<file path="src/rtl/four_bit_seq_multiplier.sv">
// ============================================================================
// Module   : four_bit_seq_multiplier
// Purpose  : Unsigned shift-add sequential multiplier, one partial product
//            per clock, fixed latency of WIDTH+1 cycles from acceptance.
// Revision : 1.0 - initial release
// ============================================================================
`default_nettype none

module four_bit_seq_multiplier #(
    parameter int WIDTH = 4
) (
    input  logic               clk_i,
    input  logic               rst_i,
    input  logic               start_i,
    input  logic [WIDTH-1:0]   a_i,
    input  logic [WIDTH-1:0]   b_i,
    output logic               ready_o,
    output logic               done_o,
    output logic [2*WIDTH-1:0] p_o
);

    localparam int CNT_W = $clog2(WIDTH + 1);

    typedef enum logic [1:0] {
        S_IDLE = 2'd0,
        S_CALC = 2'd1,
        S_DONE = 2'd2
    } state_t;

    state_t             state_q, state_d;
    logic [WIDTH-1:0]   mcand_q, mcand_d;
    logic [2*WIDTH-1:0] acc_q,   acc_d;
    logic [CNT_W-1:0]   cnt_q,   cnt_d;
    logic [2*WIDTH-1:0] p_q,     p_d;
    logic               ready_q, ready_d;
    logic               done_q,  done_d;

    // Upper half plus carry after the conditional add; the carry only lives
    // for one cycle because the right shift immediately absorbs it.
    logic [WIDTH:0]     sum_w;
    logic [2*WIDTH-1:0] step_w;

    always_comb begin
        sum_w  = {1'b0, acc_q[2*WIDTH-1:WIDTH]}
               + (acc_q[0] ? {1'b0, mcand_q} : {(WIDTH+1){1'b0}});
        step_w = {sum_w, acc_q[WIDTH-1:1]};

        state_d = state_q;
        mcand_d = mcand_q;
        acc_d   = acc_q;
        cnt_d   = cnt_q;
        p_d     = p_q;

        case (state_q)
            S_IDLE: begin
                if (start_i) begin
                    mcand_d = a_i;
                    acc_d   = {{WIDTH{1'b0}}, b_i};
                    cnt_d   = CNT_W'(WIDTH);
                    state_d = S_CALC;
                end
            end
            S_CALC: begin
                acc_d = step_w;
                cnt_d = cnt_q - CNT_W'(1);
                if (cnt_q == CNT_W'(1)) begin
                    state_d = S_DONE;
                    p_d     = step_w;
                end
            end
            S_DONE: begin
                state_d = S_IDLE;
            end
            default: begin
                state_d = S_IDLE;
            end
        endcase

        // Status flags are registered from the next state so they line up
        // with the state they describe without any input-to-output path.
        ready_d = (state_d == S_IDLE);
        done_d  = (state_d == S_DONE);
    end

    always_ff @(posedge clk_i) begin
        if (rst_i) begin
            state_q <= S_IDLE;
            mcand_q <= '0;
            acc_q   <= '0;
            cnt_q   <= '0;
            p_q     <= '0;
            ready_q <= 1'b1;
            done_q  <= 1'b0;
        end else begin
            state_q <= state_d;
            mcand_q <= mcand_d;
            acc_q   <= acc_d;
            cnt_q   <= cnt_d;
            p_q     <= p_d;
            ready_q <= ready_d;
            done_q  <= done_d;
        end
    end

    assign ready_o = ready_q;
    assign done_o  = done_q;
    assign p_o     = p_q;

endmodule

`default_nettype wire

</file>
<file path="config.mk">
export PLATFORM = asap7
export DESIGN_NAME = four_bit_seq_multiplier
export DESIGN_NICKNAME = d
export VERILOG_FILES = /design/src/rtl/four_bit_seq_multiplier.sv
export SDC_FILE = /design/constraint.sdc
export NUM_CORES = 1
export LEC_CHECK = 0
export BUFFER_PORTS_ARGS = -buffer_cell BUFx2_ASAP7_75t_R
export CAP_MARGIN = 10
export CORE_UTILIZATION = 34
export CORNER = TC
export CTS_BUF_LIST = BUFx16f_ASAP7_75t_R
export DETAILED_ROUTE_END_ITERATION = 7
export GPL_ROUTABILITY_DRIVEN = 0
export HOLD_SLACK_MARGIN = 2.0
export PLACE_DENSITY = 0.52
export RECOVER_POWER = 25
export SLEW_MARGIN = 25
export SYNTH_ARGS = -nofsm -noshare
export SYNTH_HDL_FRONTEND = slang
export SYNTH_SLANG_ARGS = --single-unit
</file>
<file path="constraint.sdc">
# times in ps, capacitances in fF
create_clock -name clk_i -period 280 [get_ports clk_i]
set_input_delay 28 -clock clk_i [delete_from_list [all_inputs] [get_ports clk_i]]
set_output_delay 28 -clock clk_i [all_outputs]
set_load 2 [all_outputs]
</file>
# Word-level counts from Yosys, hierarchy flattened
# Cells that the tools add are included.
# totals
register_bits	27
output_inout_bits	10
wordCells	27
# classes
muxes	8
n_eq_ne	4
n_addsub	2
reduce_logical	6
# op_table
cell	count
8-bit case mux with 2 select lines	1
8-bit two-way mux	1
3-bit case mux with 2 select lines	1
2-bit AND reduction	3
4-bit by 4-bit adder with 5-bit output	1
2-bit zero test	2
2-bit two-way mux	2
4-bit two-way mux	1
2-bit case mux with 2 select lines	1
3-bit by 1-bit equality test with 1-bit output, second input constant	1
3-bit two-way mux	1
3-bit by 1-bit subtractor with 3-bit output, second input constant	1
2-bit by 1-bit equality test with 1-bit output, second input constant	1
2-bit equality test, second input constant	1
2-bit != test, second input constant	1
2-bit nonzero test	1

# Depth between registers and ports, before layout
# Gate-level depths: netlist of the first run.
# logic_depth
ltp_word	4
ltp_mapped	8

# Worst setup path after synthesis of the first run
# OpenSTA, ideal clock, no wires.
# synth_path
path_type	reg-to-reg
start	register acc_q[0]
end	register acc_q[7]
t_arrival_ps	261.4
period_less_slack_ps	282.8
required_ps	258.6
stages_incl_launch_ff	9
n_path_buf	1
setup_slack_ps	-2.8
cell_sequence	DFFHQNx1 -> BUFx6f -> OR3x2 -> FAx1 -> INVx1 -> OA21x2 -> OA21x2 -> OA211x2 -> NOR3x1
# synth_between
elab_chain_cells	3
# synth_lines
item	line	source
from (decl)	32	logic [2*WIDTH-1:0] acc_q, acc_d;
from (signal assigned)	89	acc_q <= '0;
from (signal assigned)	97	acc_q <= acc_d;
4-bit two-way mux	45	+ (acc_q[0] ? {1'b0, mcand_q} : {(WIDTH+1){1'b0}});
4-bit by 4-bit adder with 5-bit output	45	
8-bit case mux with 2 select lines	54	case (state_q)
# No other way between the ends.
# A chain may end at the register's enable or synchronous reset.

# Worst setup path in the final report of the first run
# Same ends and word-level chain as after synthesis.

==> results.sh, run 1 <==
export IMPL_layout_min_cycle_time_ps=272
export IMPL_fmax_ghz=3.68
export IMPL_syn_inst=142
export IMPL_core_area_sq_um=53.5
export IMPL_netlist_area_leader_share=0.410
export IMPL_postRouteAntennaNets=0
export IMPL_relSlewSlack=0.640
export IMPL_power_density_nw_per_um2=13000
export IMPL_min_period_over_period=0.972
export IMPL_arrival_ps=295
export IMPL_cts_reportedPaths_clkPinSlew_ps=11
export IMPL_die_w_um=9.37
export IMPL_fin_worst_skew_ps=1.73
export IMPL_core_rowCount=27
export IMPL_end_kind="flip-flop"
export IMPL_hold_viol=0
export IMPL_ys_ff_latch=26
export IMPL_cp_required_ps=303
export IMPL_crit_path_end="acc_q[7]"
export IMPL_grt_max_degree=20
export IMPL_yosys_cell_types_count=27
export IMPL_postLayoutCoreUtil=0.417
export IMPL_cts_root_buf="BUFx16f"
export IMPL_fillers=279
export IMPL_power_total_w=0.000290
export IMPL_cts_resized=0
export IMPL_path_depth=7
export IMPL_slowest_stage="DFFHQNx1"
export IMPL_dp_hpwl_um=261
export IMPL_fin_nets=177
export IMPL_die_h_um=9.37
export IMPL_synth_most_common_cell="DFFHQNx1"
export IMPL_cap_violations=0
export IMPL_initial_core_util=0.345
export IMPL_hp_class="in -> reg"
export IMPL_rsz0062_at_grt="true"
export IMPL_numCtsBuffers=3
export IMPL_synthArstFlopShare=0
export IMPL_syn_cell_area_sq_um=18.5
export IMPL_path_cells="OR3x2, FAx1, INVx1, OA21x2, OA21x2, OA211x2, NOR3x1"
export IMPL_antenna_cells=0
export IMPL_post_drt_wl_per_cell_um=1.59
export IMPL_reg2reg_to="acc_q[7]"
export IMPL_status="complete, no violations"
export IMPL_postCtsSetupBuffers=0
export IMPL_clk_latency_ps=37
export IMPL_r2r_start="acc_q[0]"
export IMPL_cts_hold_fix_buffers=0
export IMPL_syn_nets=154
export IMPL_dr_first_iter_drc_count=22
export IMPL_cts_sinks=26
export IMPL_path_max_fanout=4
export IMPL_cts_tree="done"
export IMPL_drive_gt1_frac=0.380
export IMPL_cts_path_max_buffers=2
export IMPL_port_buffers=20
export IMPL_drv_slew=0
export IMPL_avgSynthCellArea_sq_um=0.130
export IMPL_setup_violations=0
export IMPL_routed_wl_um=345
export IMPL_crit_type="reg -> reg"
export IMPL_synth_top_cells_by_area="DFFHQNx1 41%, OA211x2 8.8%, INVx1 4.7%"
export IMPL_vias=1308
export IMPL_p_leak_nw=20.5
export IMPL_yosysTopAreaCell="DFFHQNx1"
export IMPL_viasPerCell=6.03
export IMPL_final_cell_area_sq_um=22.3
export IMPL_ys_warn_count=1
export IMPL_htreeDepth=1
export IMPL_ys_seq_area_frac=0.410
export IMPL_tightest_slew_ps=115
export IMPL_area_delta_synth_final_pct=20.9
export IMPL_dpl_cell_area_sq_um=21.4
export IMPL_cp_buffers_inverters=1
export IMPL_whs_ps=17.4
export IMPL_crit_family="compound AO/OA/AOI/OAI gates"
export IMPL_grt_pass1_wl_um=573
export IMPL_max_vdd_ir_drop_uv=3540
export IMPL_cp_common_cell="OA21x2"
export IMPL_fin_setup_tns_ps=0
export IMPL_ioPinCount=21
export IMPL_grt_total_usage=0.0518
export IMPL_drc=0
export IMPL_crit_start="acc_q[0]"
export IMPL_max_stage_delay_ps=59
export IMPL_grt_overflow=0
export IMPL_synth_top_cells_by_count="26 x DFFHQNx1, 20 x INVx1, 14 x OA211x2"
export IMPL_grt_pass1_vias=1268
export IMPL_start_kind="flip-flop"
export IMPL_dr_pass1_iters=4
export IMPL_die_area_sq_um=87.8
export IMPL_reg2reg_depth=7
export IMPL_synthFlopType="DFFHQNx1"
export IMPL_r2r_slack_ps=8
## power by group
group | internal, W | switching [W]
logic | 0.0000244 | 0.0000258
clock network | 0.0000744 | 0.0000380
registers | 0.000122 | 0.00000506
total | 0.000221 | 0.0000689
## worst min-delay path, cell delays in order
cell	delay, ps
BUFx2	16
AOI22x1	12
AOI21x1	11
## layout make-up
class	instances	area, sq um	share of cell area
timing repair buffer	26	1.98	0.0888
tap	54	1.57	0.0705
clock buffer	3	0.962	0.0431
multi-input combinational	88	9.36	0.419
sequential	26	7.58	0.339
inverter	20	0.875	0.0392
## sequential cells by signal, indices dropped and copies added (netlist names)
register / flops
ready_o: 1
mcand_q: 4
acc_q: 8
state_q: 2
p_o: 8
cnt_q: 3
## cells in the final DEF (no fill, tap or decap), drive strengths merged
cell,n
OAI21,2
XNOR2,5
OR4,2
NOR3,1
INV,20
NOR2,2
OA211,14
AOI21,5
AOI22,1
AND4,1
AO22,1
AND2,4
OR2,2
AO32,2
OA21,6
MAJ,1
AND3,8
FA,1
AO21,9
BUF,29
NAND2,9
OR3,10
AO221,2
DFFHQN,26
## routing by layer
metal  up-vias  global-route usage  wire length (um)
M1         529                   -                 -
M2         686               0.112               137
M3          80               0.101               164
M4          13              0.0197                32
M5           0              0.0206                11
M6           0                   0                 0
M7           -                   0                 0
## worst min path at each step
stage / slack, ps / start / end / cells past startpoint
floorplan: 37 / b_i[0] / acc_q[0] / 2
global placement: 58 / b_i[0] / acc_q[0] / 3
detailed placement: 58 / b_i[0] / acc_q[0] / 3
CTS: 17 / b_i[0] / acc_q[0] / 3
global route: 17 / b_i[0] / acc_q[0] / 3
finish: 17 / b_i[0] / acc_q[0] / 3
## cells by family (layout without fill, tap and decap cells)
| group | Yosys count | after routing | synth area share |
|---|---|---|---|
| compound gates | 42 | 42 | 0.253 |
| buf+inv | 28 | 49 | 0.0829 |
| fa+ha+maj | 2 | 2 | 0.0182 |
| flops | 26 | 26 | 0.410 |
| simple gates | 39 | 39 | 0.192 |
| xor+xnor | 5 | 5 | 0.0442 |
## through the flow
step                instances  worst slack, ps
global placement          214             8.50
global route              217           -0.368
detailed placement        214             5.60
finish                    217             7.91
CTS                       217             8.37
floorplan                 142             1.22
(Power assumes the default switching activity.)
==> run 2: changes to the inputs <==
ABC_AREA = 1   (was not set)
PLACE_DENSITY = 0.51   (was 0.52)
SETUP_SLACK_MARGIN = 15.0   (was not set)
==> run 2 against run 1 <==
- total power shrank 4.9%
- via count shrank 1.2%
- cell count grew 7.8%
- largest cell class unchanged
- final area grew 6.4%
- wire length grew 1.7%
- clock skew grew 0.49 ps
- non-clock buffer count shrank 4
- synthesized area grew 9.0%
- highest routed layer unchanged
- register-to-register slack gained 25 ps
- flip-flop and latch count is the same
- worst setup slack gained 25 ps
==> results.sh, run 2 <==
export IMPL_status="complete, no violations"
export IMPL_vias=1292
export IMPL_p_leak_nw=22.7
export IMPL_dr_pass1_iters=2
export IMPL_ys_ff_latch=26
export IMPL_die_area_sq_um=94.0
export IMPL_pwr_share_seq=0.450
export IMPL_switching_share=0.236
export IMPL_syn_inst=159
export IMPL_yosysTopAreaCell="DFFHQNx1"
export IMPL_grt_overflow=0
export IMPL_power_density_nw_per_um2=11600
export IMPL_cts_path_max_buffers=2
export IMPL_postCtsSetupBuffers=0
export IMPL_path_cells="NOR2x2, NAND2x2, FAx1, OR3x1, OA211x2"
export IMPL_rsz0062_at_grt="false"
export IMPL_grt_pass1_wl_um=614
export IMPL_synthFlopType="DFFHQNx1"
export IMPL_cts_tree="done"
export IMPL_numCtsBuffers=3
export IMPL_fin_setup_tns_ps=0
export IMPL_min_period_over_period=0.881
export IMPL_slowest_stage="DFFHQNx1"
export IMPL_fmax_ghz=4.05
export IMPL_dp_cells=231
export IMPL_syn_nets=171
export IMPL_max_stage_delay_ps=70
export IMPL_fin_cells=234
export IMPL_die_w_um=9.70
export IMPL_comb_power_share=0.140
export IMPL_start_kind="flip-flop"
export IMPL_die_h_um=9.70
export IMPL_cp_required_ps=312
export IMPL_syn_cell_area_sq_um=20.1
export IMPL_intPower_w=0.000210
export IMPL_relSlewSlack=0.741
export IMPL_ioPinCount=21
export IMPL_setup_violations=0
export IMPL_synthArstFlopShare=0
export IMPL_netlist_area_leader_share=0.377
export IMPL_post_drt_wl_per_cell_um=1.50
export IMPL_cts_sinks=26
export IMPL_grt_pass1_vias=1323
export IMPL_routed_wl_um=351
export IMPL_postRouteAntennaNets=0
export IMPL_grt_max_degree=18
export IMPL_cts_reportedPaths_clkPinSlew_ps=12
export IMPL_dp_hpwl_um=283
export IMPL_arrival_ps=278
export IMPL_p_sw_w=0.0000649
export IMPL_viasPerCell=5.52
export IMPL_hold_viol=0
export IMPL_clk_latency_ps=37
export IMPL_cts_root_buf="BUFx16f"
export IMPL_yosys_cell_types_count=31
export IMPL_end_kind="flip-flop"
export IMPL_drive_gt1_frac=0.433
export IMPL_drc=0
export IMPL_synth_top_cells_by_count="26 x DFFHQNx1, 26 x INVx1, 15 x OA21x2, 9 x AOI21x1, 8 x NAND2x1"
export IMPL_htreeDepth=1
export IMPL_area_delta_synth_final_pct=18.0
export IMPL_fillers=314
export IMPL_ys_warn_count=1
export IMPL_synth_top_cells_by_area="DFFHQNx1 38%, OA21x2 7.6%, INVx1 5.6%"
export IMPL_fin_nets=192
export IMPL_grt_total_usage=0.0495
export IMPL_cts_resized=0
export IMPL_clock_power_share=0.411
export IMPL_cap_violations=0
export IMPL_port_buffers=20
export IMPL_avgSynthCellArea_sq_um=0.127
export IMPL_dr_first_iter_drc_count=31
export IMPL_crit_type="reg -> reg"
export IMPL_ys_seq_area_frac=0.377
export IMPL_initial_core_util=0.347
export IMPL_core_rowCount=28
export IMPL_tightest_slew_ps=82.9
export IMPL_fin_worst_skew_ps=2.22
export IMPL_core_area_sq_um=58.0
export IMPL_cts_hold_fix_buffers=0
export IMPL_hp_class="in -> reg"
export IMPL_antenna_cells=0
export IMPL_layout_min_cycle_time_ps=247
export IMPL_drv_slew=0
export IMPL_max_vdd_ir_drop_uv=3280
export IMPL_final_cell_mix="26 x INVx1, 26 x DFFHQNx1, 20 x BUFx2"
export IMPL_path_max_fanout=3
run 2: cell types whose count changed in the layout (fill, tap and decap cells not counted), sizes merged, moves of 3 or more:
cell and change:
AOI21 +4, NOR2 +4, XOR2 +3, BUF -4
NAND2 +3, INV +16, OA211 -11, AND2 +5
XNOR2 -5, OR3 -6, OA21 +9
run 2: cell type report:
class / count / area, sq um / area share
clock buffer: 3 / 0.962 / 0.0405
inverter: 36 / 1.84 / 0.0773
multi-input combinational: 91 / 10.1 / 0.423
sequential: 26 / 7.58 / 0.319
tap: 56 / 1.63 / 0.0687
timing repair buffer: 22 / 1.69 / 0.0712
run 2: cells by family (layout without fill, tap and decap cells):
family          count (synthesis)  after routing  share of synthesized area
fa+ha+maj                       1              1                     0.0101
xor+xnor                        3              3                     0.0246
buf+inv                        42             61                      0.124
simple gates                   41             41                      0.219
compound gates                 46             46                      0.246
flops                          26             26                      0.377
run 2: routing by layer:
layer	wire, um	GRT usage	vias to the layer above
M1	-	-	542
M2	153	0.114	702
M3	173	0.0986	34
M4	15	0.0127	14
M5	9	0.0154	0
M6	0	0	0
M7	0	0	-
run 2: metrics by stage:
stage               hold slack (ps)  utilization  worst slack, ps  instance area (sq um)  power [W]
finish                         14.7        0.410             33.3                   23.8   0.000275
global route                   15.4        0.410             22.2                   23.8   0.000283
CTS                            15.0        0.410             31.7                   23.8   0.000278
detailed placement             55.5        0.393             34.5                   22.8   0.000165
global placement               55.5        0.393             37.6                   22.8   0.000165
floorplan                      36.2            -             41.8                   20.1   0.000160
run 2: power groups by stage:
| stage | logic, W | registers, W | clock network, W |
|---|---|---|---|
| 4_1_cts | 0.0000390 | 0.000124 | 0.000115 |
| 6_report | 0.0000385 | 0.000124 | 0.000113 |
| 3_5_place_dp | 0.0000388 | 0.000127 | 0 |
| 3_3_place_gp | 0.0000383 | 0.000127 | 0 |
| 5_1_grt | 0.0000409 | 0.000124 | 0.000118 |
| 2_1_floorplan | 0.0000339 | 0.000126 | 0 |
run 2: final timing paths:
check	from	endpoint	slack (ps)	depth (start not counted)
setup / recovery	acc_q[0]	p_o[4]	33	5
hold / removal	rst_i	acc_q[3]	15	2
setup reg to reg	acc_q[0]	p_o[4]	33	5
hold reg to reg	p_o[6]	p_o[6]	68	2
run 2: worst max-delay path: cells and delay by family (launching register included):
kind | cells | cell delay, ps
adder cells (fa/ha/maj) | 1 | 55
flip-flops | 1 | 70
AND/OR/NAND/NOR | 3 | 81
AO/OA/AOI/OAI | 1 | 35
